$ cat src/rtl/branch_sequencer_pkg.sv
// Shared pipeline defines for the branch sequencer: default sizing, wait
// lengths and the sequencer state encoding.
package branch_sequencer_pkg;

  // Default statistics counter width.
  localparam int CNT_W_DEF    = 16;
  // Stall lengths loaded when the branch operand producer is in EX or MEM.
  localparam int EX_WAIT_DEF  = 2;
  localparam int MEM_WAIT_DEF = 1;

  // Sequencer states.
  typedef enum logic [1:0] {
    ST_IDLE     = 2'd0,
    ST_STALL    = 2'd1,
    ST_EVAL     = 2'd2,
    ST_REDIRECT = 2'd3
  } state_t;

  // Larger of two integers, used to size the wait counter.
  function automatic int max_int(input int a, input int b);
    return (a > b) ? a : b;
  endfunction

endpackage

$ cat src/rtl/branch_sequencer_sat.sv
// Saturating statistics counter: clears synchronously (clear wins over
// increment), holds at all-ones instead of wrapping.
module sat_counter #(
  parameter int W = 16
) (
  input  logic         clk,
  input  logic         rst_n,
  input  logic         inc,
  input  logic         clr,
  output logic [W-1:0] value
);

  // Count up on inc until all-ones; clr zeroes the count on the next edge.
  always_ff @(posedge clk or negedge rst_n) begin
    if (!rst_n) begin
      value <= '0;
    end else if (clr) begin
      value <= '0;
    end else if (inc && (value != {W{1'b1}})) begin
      value <= value + W'(1);
    end
  end

endmodule

$ cat src/rtl/branch_sequencer.sv
// Branch sequencer for the ID stage: stalls on operand hazards, resolves the
// branch, redirects the PC and squashes the wrong-path fetch, and keeps
// saturating statistics on branches, taken branches and stall cycles.
module branch_sequencer
  import branch_sequencer_pkg::*;
#(
  parameter int CNT_W    = CNT_W_DEF,
  parameter int EX_WAIT  = EX_WAIT_DEF,
  parameter int MEM_WAIT = MEM_WAIT_DEF
) (
  input  logic             clk,
  input  logic             rst_n,
  input  logic             br_valid,
  input  logic             br_uncond,
  input  logic             haz_ex,
  input  logic             haz_mem,
  input  logic             cond_true,
  input  logic             clear_stats,
  output logic             stall,
  output logic             pc_sel,
  output logic             flush_if,
  output logic             br_done,
  output logic [CNT_W-1:0] br_cnt,
  output logic [CNT_W-1:0] taken_cnt,
  output logic [CNT_W-1:0] stall_cnt
);

  // Wide enough to hold the longer of the two wait lengths.
  localparam int WAIT_W = $clog2(max_int(EX_WAIT, MEM_WAIT) + 2);
  localparam logic [WAIT_W-1:0] EX_LOAD  = WAIT_W'(EX_WAIT);
  localparam logic [WAIT_W-1:0] MEM_LOAD = WAIT_W'(MEM_WAIT);

  state_t            state;
  state_t            state_nxt;
  logic [WAIT_W-1:0] wait_cnt;
  logic [WAIT_W-1:0] wait_nxt;

  logic stall_c;
  logic pc_sel_c;
  logic flush_c;
  logic done_c;
  logic taken_c;
  logic resolve_c;

  // State and wait counter; reset returns to IDLE with no wait pending.
  always_ff @(posedge clk or negedge rst_n) begin
    if (!rst_n) begin
      state    <= ST_IDLE;
      wait_cnt <= '0;
    end else begin
      state    <= state_nxt;
      wait_cnt <= wait_nxt;
    end
  end

  // Next-state and per-cycle control decode.
  always_comb begin
    state_nxt = state;
    wait_nxt  = wait_cnt;
    stall_c   = 1'b0;
    pc_sel_c  = 1'b0;
    flush_c   = 1'b0;
    done_c    = 1'b0;
    taken_c   = 1'b0;
    resolve_c = 1'b0;

    case (state)
      ST_IDLE: begin
        if (br_valid) begin
          // Unconditional branches have no operand, so hazards are ignored.
          if (!br_uncond && (haz_ex || haz_mem)) begin
            stall_c   = 1'b1;
            // EX is the longer wait, so it wins when both hazards are flagged.
            wait_nxt  = haz_ex ? EX_LOAD : MEM_LOAD;
            state_nxt = ST_STALL;
          end else begin
            resolve_c = 1'b1;
          end
        end
      end

      ST_STALL: begin
        stall_c  = 1'b1;
        wait_nxt = (wait_cnt != '0) ? (wait_cnt - WAIT_W'(1)) : '0;
        // Last stall cycle when the count has run down to one.
        if (wait_cnt <= WAIT_W'(1)) begin
          state_nxt = ST_EVAL;
        end
      end

      ST_EVAL: begin
        // The producer has written back; the condition is now trustworthy
        // whatever the hazard inputs say.
        resolve_c = 1'b1;
      end

      ST_REDIRECT: begin
        // The instruction fetched behind a taken branch is wrong-path.
        flush_c   = 1'b1;
        state_nxt = ST_IDLE;
      end

      default: begin
        state_nxt = ST_IDLE;
      end
    endcase

    if (resolve_c) begin
      done_c    = 1'b1;
      taken_c   = br_uncond | cond_true;
      pc_sel_c  = taken_c;
      flush_c   = taken_c;
      state_nxt = taken_c ? ST_REDIRECT : ST_IDLE;
    end
  end

  // Outputs are held low for the whole of reset, not just from the next edge.
  assign stall    = stall_c  & rst_n;
  assign pc_sel   = pc_sel_c & rst_n;
  assign flush_if = flush_c  & rst_n;
  assign br_done  = done_c   & rst_n;

  sat_counter #(.W(CNT_W)) u_br_cnt (
    .clk   (clk),
    .rst_n (rst_n),
    .inc   (br_done),
    .clr   (clear_stats),
    .value (br_cnt)
  );

  sat_counter #(.W(CNT_W)) u_taken_cnt (
    .clk   (clk),
    .rst_n (rst_n),
    .inc   (br_done & pc_sel),
    .clr   (clear_stats),
    .value (taken_cnt)
  );

  sat_counter #(.W(CNT_W)) u_stall_cnt (
    .clk   (clk),
    .rst_n (rst_n),
    .inc   (stall),
    .clr   (clear_stats),
    .value (stall_cnt)
  );

endmodule

$ cat config.mk
export PLATFORM = asap7
export DESIGN_NAME = branch_sequencer
export DESIGN_NICKNAME = d
export VERILOG_FILES = /design/src/rtl/branch_sequencer_pkg.sv /design/src/rtl/branch_sequencer_sat.sv /design/src/rtl/branch_sequencer.sv
export SDC_FILE = /design/constraint.sdc
export NUM_CORES = 1
export LEC_CHECK = 0
export ABC_AREA = 1
export ABC_CLOCK_PERIOD_IN_PS = 340
export BUFFER_PORTS_ARGS = -buffer_cell BUFx2_ASAP7_75t_R
export CAP_MARGIN = 5
export CORE_AREA = 1.5 1.5 12 12.2
export CORNER = TC
export CTS_BUF_LIST = BUFx16f_ASAP7_75t_R
export DETAILED_ROUTE_END_ITERATION = 10
export DIE_AREA = 0 0 13.5 13.7
export PLACE_DENSITY = 0.72
export REMOVE_ABC_BUFFERS = 1
export SLEW_MARGIN = 20
export SYNTH_ARGS = -nofsm -noshare
export SYNTH_HDL_FRONTEND = slang
export SYNTH_SLANG_ARGS = --single-unit
$ cat constraint.sdc
# times in ps, capacitances in fF
create_clock -name clk -period 340 [get_ports clk]
set_clock_uncertainty 20 [all_clocks]
set_input_delay 17 -clock clk [delete_from_list [all_inputs] [get_ports clk]]
set_output_delay 17 -clock clk [all_outputs]
set_load 1 [all_outputs]
==> flow_summary.yaml, run 1 <==
timing:
  finalMaxSlewViolations: 0
  rsz0062_at_grt: "false"
  finalSetupTns_ps: 0
  finalCritPeriodShare_pct: 94.8
  period_needed_ps: 322
  fmax_mhz: 3100
  setup_violations: 0
  tightestPinTransition_ps: 128
  hold_violations: 0
  hold_ws_ps: 3.95
  maxSlewHeadroom_pct: 59.9
synthesis:
  synth_area_um2: 53.9
  synth_seq_cells: 52
  yosysWarnings: 1
  synth.distinct_cells: 37
  syn_avg_cell_area_um2: 0.136
  synth_seq_area_share_pct: 36.6
  syn_inst: 397
pwr:
  p_per_area_nw_per_um2: 7240
  power.total_mw: 0.470
  peakVddDrop_uv: 2910
  p_leak_nw: 49.4
floorplan:
  die_height_um: 13.7
  core_um2: 110
  fp-row-count: 39
  die_w_um: 13.5
  start_util_pct: 48.9
  io_pins: 60
  die-area_um2: 185
detailed_routing:
  wl_m4_um: 78
  drt_iter0_drc: 34
  vias: 3624
  highest-signal-layer: "M5"
  drc: 0
  wire_per_inst_um: 1.66
  drt-vias-per-instance: 6.05
  finalWirelength_um: 996
  drt-pass1-iter-count: 3
  wl_m3_um: 527
  wl_m2_um: 366
  postRouteAntennaNets: 0
hold_path:
  hp-class: "input pin to flip-flop"
global_routing:
  grt_max_degree: 42
  grt_pass1_vias: 3488
  grt-ovfl-total: 0
  grtUsageTotal_pct: 6.75
  grt_pass1_wl_um: 1670
final_layout:
  post-route-util_pct: 58.8
  antenna_cells: 0
  nNetsFinal: 528
  final_area_um2: 64.9
  area_delta_synth_final_pct: 20.3
  drive_gt1_share_pct: 28.2
clocking:
  path_clk_slew_ps: 12
  ctsResizeCount: 0
  clock_latency_ps: 42
  tritoncts: "done"
  clockBufferDepth: 2
  htree_levels: 2
  hold_buffers: 2
  post-cts-setup-buffer-count: 0
  clock-sinks: 52
  cts_root_buf: "BUFx16f"
  cts_buffers: 5
placed_design:
  postPlaceCellArea_um2: 62.9
  io_buffer_count: 59
  gp_congestion: 0.543
  dp.final_hpwl_um: 781
critical_path:
  critical_path.max_fanout: 8
  cp.required_ps: 340
  crit_top_cell: "NAND2x1"
  start_kind: "flip-flop"
  worst_ep_arrival_time_ps: 322
  crit_chain: "INVx2, NOR2x1, AO21x2, NAND2x1, INVx3, OAI21x1, BUFx3, NAND2x1, AOI21x1"
  slowest_delay_ps: 68
  path_class: "flip-flop to flip-flop"
  critPathCaptureType: "flip-flop"
  crit_slowest_cell: "DFFASRHQNx1"
status:
  status: "finished, final reports clean"
run:
  drv_cap: 0
synthesized netlist by cell type:
cell | number | area share [%]
AND2x2 | 6 | 0.97
AND3x1 | 9 | 1.5
AND4x1 | 2 | 0.38
AO21x1 | 6 | 0.97
AO21x2 | 1 | 0.19
AO22x1 | 1 | 0.24
AO31x2 | 1 | 0.43
AO32x1 | 1 | 0.22
AOI211x1 | 1 | 0.32
AOI21x1 | 26 | 5.6
BUFx12f | 1 | 0.49
BUFx2 | 3 | 0.41
BUFx3 | 3 | 0.49
BUFx6f | 2 | 0.54
DFFASRHQNx1 | 52 | 37
INVx1 | 52 | 4.2
INVx2 | 14 | 1.5
INVx3 | 1 | 0.14
INVx6 | 1 | 0.22
NAND2x1 | 69 | 11
NAND2x2 | 4 | 1.1
NAND3x1 | 19 | 5.7
NAND3x2 | 1 | 0.54
NOR2x1 | 46 | 7.5
NOR2x2 | 5 | 1.4
NOR3x1 | 3 | 0.89
NOR3x2 | 1 | 0.54
OA211x2 | 1 | 0.22
OA21x2 | 3 | 0.57
OAI21x1 | 34 | 7.4
OAI22x1 | 1 | 0.27
OR2x2 | 1 | 0.16
OR3x1 | 1 | 0.16
OR3x2 | 1 | 0.19
TIEHIx1 | 1 | 0.081
XNOR2x2 | 3 | 0.89
XOR2x2 | 20 | 6.0
area by class of cell:
class | instances | area, um^2
Fill cell | 610 | 45.5
Multi-Input combinational cell | 267 | 29.8
Sequential cell | 52 | 19.7
Timing Repair Buffer | 74 | 5.64
Inverter | 68 | 3.30
Tap cell | 78 | 2.27
Tie cell | 52 | 2.27
Clock buffer | 5 | 1.60
Clock inverter | 3 | 0.233
kinds of logic after synthesis:
kind of cell	count (synthesis)	synth area share, %
and+or+nand+nor	168	32.1
buffers and inverters	77	8.01
AOI/OAI and AO/OA	76	16.4
DFF	52	36.6
xor gates and xnor gates	23	6.85
other	1	0.0812
power by group:
group,internal [mW],switching [mW]
Combinational,0.0555,0.0986
Sequential,0.124,0.0132
Clock,0.106,0.0728
registers in the layout, indices dropped and copies added (netlist names):
name	count
u_stall_cnt.value	16
state	2
wait_cnt	2
u_br_cnt.value	16
u_taken_cnt.value	16
placed cells by master (no fill, tap or decap), types with 19 or more instances in the layout:
cell	n
OAI21x1	34
NAND3x1	19
NOR2x1	46
AOI21x1	26
INVx1	51
XOR2x2	20
BUFx2	61
NAND2x1	69
DFFASRHQNx1	52
TIEHIx1	52
stage by stage:
step / worst slack [ps] / instances
6_report: 17.5 / 599
4_1_cts: 18.4 / 599
2_1_floorplan: -18.9 / 439
5_1_grt: 3.80 / 599
3_5_place_dp: 16.1 / 589
3_3_place_gp: 21.8 / 589
worst paths after layout:
kind                               startpoint                     to  slack (ps)  cells after the start
setup reg to reg                     state[1]   u_stall_cnt.value[6]          18                      9
hold reg to reg            u_br_cnt.value[13]     u_br_cnt.value[13]          37                      1
min in group asynchronous               rst_n  u_taken_cnt.value[12]          10                      3
max in group asynchronous               rst_n  u_stall_cnt.value[10]         236                      3
hold / removal                         haz_ex            wait_cnt[1]           4                      4
setup / recovery                     state[1]   u_stall_cnt.value[6]          18                      9
layer usage:
metal	vias up	track usage [%]
M4	37	2.07
M1	1426	-
M3	170	14.8
M7	-	0
M6	0	0
M5	0	1.40
M2	1991	14.3
worst max-delay path: cells and delay by family, from the launching register on:
family | cells | cell delay [ps]
buffers and inverters | 3 | 75
and+or+nand+nor | 3 | 64
DFF | 1 | 68
AOI/OAI and AO/OA | 3 | 71
Note: power is estimated with default switching activity, not from simulation.
==> inputs of run 2 (changes only) <==
--- a/config.mk
+++ b/config.mk
@@ -9,13 +9,12 @@
 export ABC_CLOCK_PERIOD_IN_PS = 340
 export BUFFER_PORTS_ARGS = -buffer_cell BUFx2_ASAP7_75t_R
 export CAP_MARGIN = 5
-export CORE_AREA = 1.5 1.5 12 12.2
+export CORE_AREA = 1.5 1.5 11.3 11.5
 export CORNER = TC
 export CTS_BUF_LIST = BUFx16f_ASAP7_75t_R
 export DETAILED_ROUTE_END_ITERATION = 10
-export DIE_AREA = 0 0 13.5 13.7
-export PLACE_DENSITY = 0.72
-export REMOVE_ABC_BUFFERS = 1
+export DIE_AREA = 0 0 12.8 13
+export PLACE_DENSITY = 0.8
 export SLEW_MARGIN = 20
 export SYNTH_ARGS = -nofsm -noshare
 export SYNTH_HDL_FRONTEND = slang
==> run 2 against run 1 <==
  * Register-to-register slack improved by 3 ps
  * Non-clock buffer count increased by 9
  * Largest power group unchanged
  * Routed wire length increased by 0.50%
  * Die area decreased by 10%
  * Combinational power increased by 7%
  * Critical path depth decreased by 1
  * Flip-flop and latch count unchanged
  * Sequential power about the same
  * Design area increased by 0.85%
  * Cell count increased by 0.50%
==> flow_summary.yaml, run 2 (synthesized netlist as in run 1, its figures left out) <==
detailed_routing:
  wl_m4_um: 86
  wl_m2_um: 347
  wl_m3_um: 543
  drc: 0
  postRouteAntennaNets: 0
  finalWirelength_um: 1000
  drt_iter0_drc: 59
  vias: 3664
  drt-vias-per-instance: 6.09
  wire_per_inst_um: 1.66
  drt-pass1-iter-count: 4
critical_path:
  crit_start: "u_br_cnt.value[3]"
  r2r_start: "u_br_cnt.value[3]"
  critical_path.max_fanout: 9
  worst_ep_arrival_time_ps: 319
  path_delay_family: "simple AND/OR/NAND/NOR gates"
  endpoint: "u_br_cnt.value[11]"
  crit_slowest_cell: "DFFASRHQNx1"
  cp.depth: 8
  rr_worst_depth: 8
  path_class: "flip-flop to flip-flop"
  r2r_slack_ps: 21
  crit_chain: "NOR2x1, NAND2x2, NOR3x2, NAND2x2, NOR2x1, AOI21x1, NAND2x1, AOI21x1"
  r2r-end: "u_br_cnt.value[11]"
  start_kind: "flip-flop"
  critPathCaptureType: "flip-flop"
  cp.required_ps: 340
  cp.buffers_inverters: 0
  slowest_delay_ps: 70
global_routing:
  grt-ovfl-total: 0
  grt_max_degree: 51
  grt_pass1_vias: 3563
  grtUsageTotal_pct: 7.48
  grt_pass1_wl_um: 1640
final_layout:
  largestRegisters: "u_br_cnt.value x16, u_stall_cnt.value x16, u_taken_cnt.value x16"
  antenna_cells: 0
  drive_gt1_share_pct: 29.4
  final_common_cell: "NAND2x1"
  nNetsFinal: 537
  area_delta_synth_final_pct: 21.4
  final_cell_mix: "NAND2x1 (69), BUFx2 (62), DFFASRHQNx1 (52), TIEHIx1 (52), INVx1 (51)"
clocking:
  cts_root_buf: "BUFx16f"
  tritoncts: "done"
  htree_levels: 2
  clockBufferDepth: 2
  ctsResizeCount: 0
  clock-sinks: 52
  path_clk_slew_ps: 14
  cts_buffers: 5
  clock_latency_ps: 42
pwr:
  power_frac_seq_pct: 28.7
  peakVddDrop_uv: 2860
  power_frac_clock_pct: 36.7
  p_comb_share_pct: 34.6
  netSwitchingFraction_pct: 38.6
  switching_power_mw: 0.184
  p_int_mw: 0.292
  p_leak_nw: 50.6
  p_per_area_nw_per_um2: 7270
floorplan:
  io_pins: 60
  fp-row-count: 36
  core_um2: 95.0
  die-area_um2: 166
  die_height_um: 13
  start_util_pct: 56.7
  die_w_um: 12.8
timing:
  maxSlewHeadroom_pct: 52.3
  setup_violations: 0
  finalSetupTns_ps: 0
  rsz0062_at_grt: "false"
  finalMaxSlewViolations: 0
  hold_violations: 0
  hold_ws_ps: 0.248
  fmax_mhz: 3130
  finalCritPeriodShare_pct: 93.9
  period_needed_ps: 319
  tightestPinTransition_ps: 153
placed_design:
  dp.final_hpwl_um: 783
  io_buffer_count: 59
  gp_congestion: 0.538
hold_path:
  hp-start: "haz_ex"
  hp-class: "input pin to flip-flop"
  worstHoldPathCells: 4
run:
  drv_cap: 0
status:
  status: "finished, final reports clean"
[run 2: cell count changes in the layout (fill, tap and decap cells not counted), sizes merged]
cell and delta:
BUF +9
[run 2: cell type report]
class                   count  area, um^2
clock buffers               5        1.60
repair buffers             83        6.42
inverters                  68        3.30
flip-flops and latches     52        19.7
well taps                  72        2.10
clock inverters             3       0.190
multi-input cells         267        29.8
fillers                   526        29.6
tie cells                  52        2.27
[run 2: power groups by stage]
stage          logic (mW)  clock network (mW)  registers, mW
4_1_cts             0.160               0.175          0.136
5_1_grt             0.174               0.181          0.137
3_3_place_gp        0.157                   0          0.138
6_report            0.165               0.175          0.136
3_5_place_dp        0.159                   0          0.139
2_1_floorplan       0.129                   0          0.138
[run 2: worst min-delay path by stage]
stage / to
6_report: wait_cnt[1]
2_1_floorplan: state[0]
3_3_place_gp: state[0]
5_1_grt: wait_cnt[1]
4_1_cts: wait_cnt[1]
3_5_place_dp: state[0]
[run 2: per-stage QoR]
step / area, um^2 / setup slack, ps / power (mW) / utilization (%) / std cells
2_1_floorplan: 56.1 / 18.9 / 0.267 / - / 448
3_3_place_gp: 63.0 / 18.0 / 0.296 / 66.4 / 587
3_5_place_dp: 63.0 / 7.96 / 0.298 / 66.4 / 587
4_1_cts: 65.1 / 13.1 / 0.472 / 68.5 / 598
5_1_grt: 65.4 / 8.79 / 0.491 / 68.8 / 602
6_report: 65.4 / 20.9 / 0.475 / 68.8 / 602
[run 2: worst register-to-register path, delay by kind of cell, from the launching register on]
family	cells	stage delay [ps]
AND/OR/NAND/NOR	6	143
flip-flops	1	70
AO/OA/AOI/OAI	2	65
[run 2: layer usage]
layer | global-route usage (%) | vias up | share of wire [%]
M7 | 0 | - | 0
M6 | 0 | 0 | 0
M5 | 1.67 | 0 | 2.3
M4 | 2.55 | 46 | 8.6
M3 | 16.8 | 172 | 54
M2 | 15.1 | 2002 | 35
M1 | - | 1444 | -
[run 2: what timing repair did]
action,CTS,global route
hold buffers,3,0
hold endpoints to repair,2,0
setup endpoints to repair,0,1
setup buffers,0,4
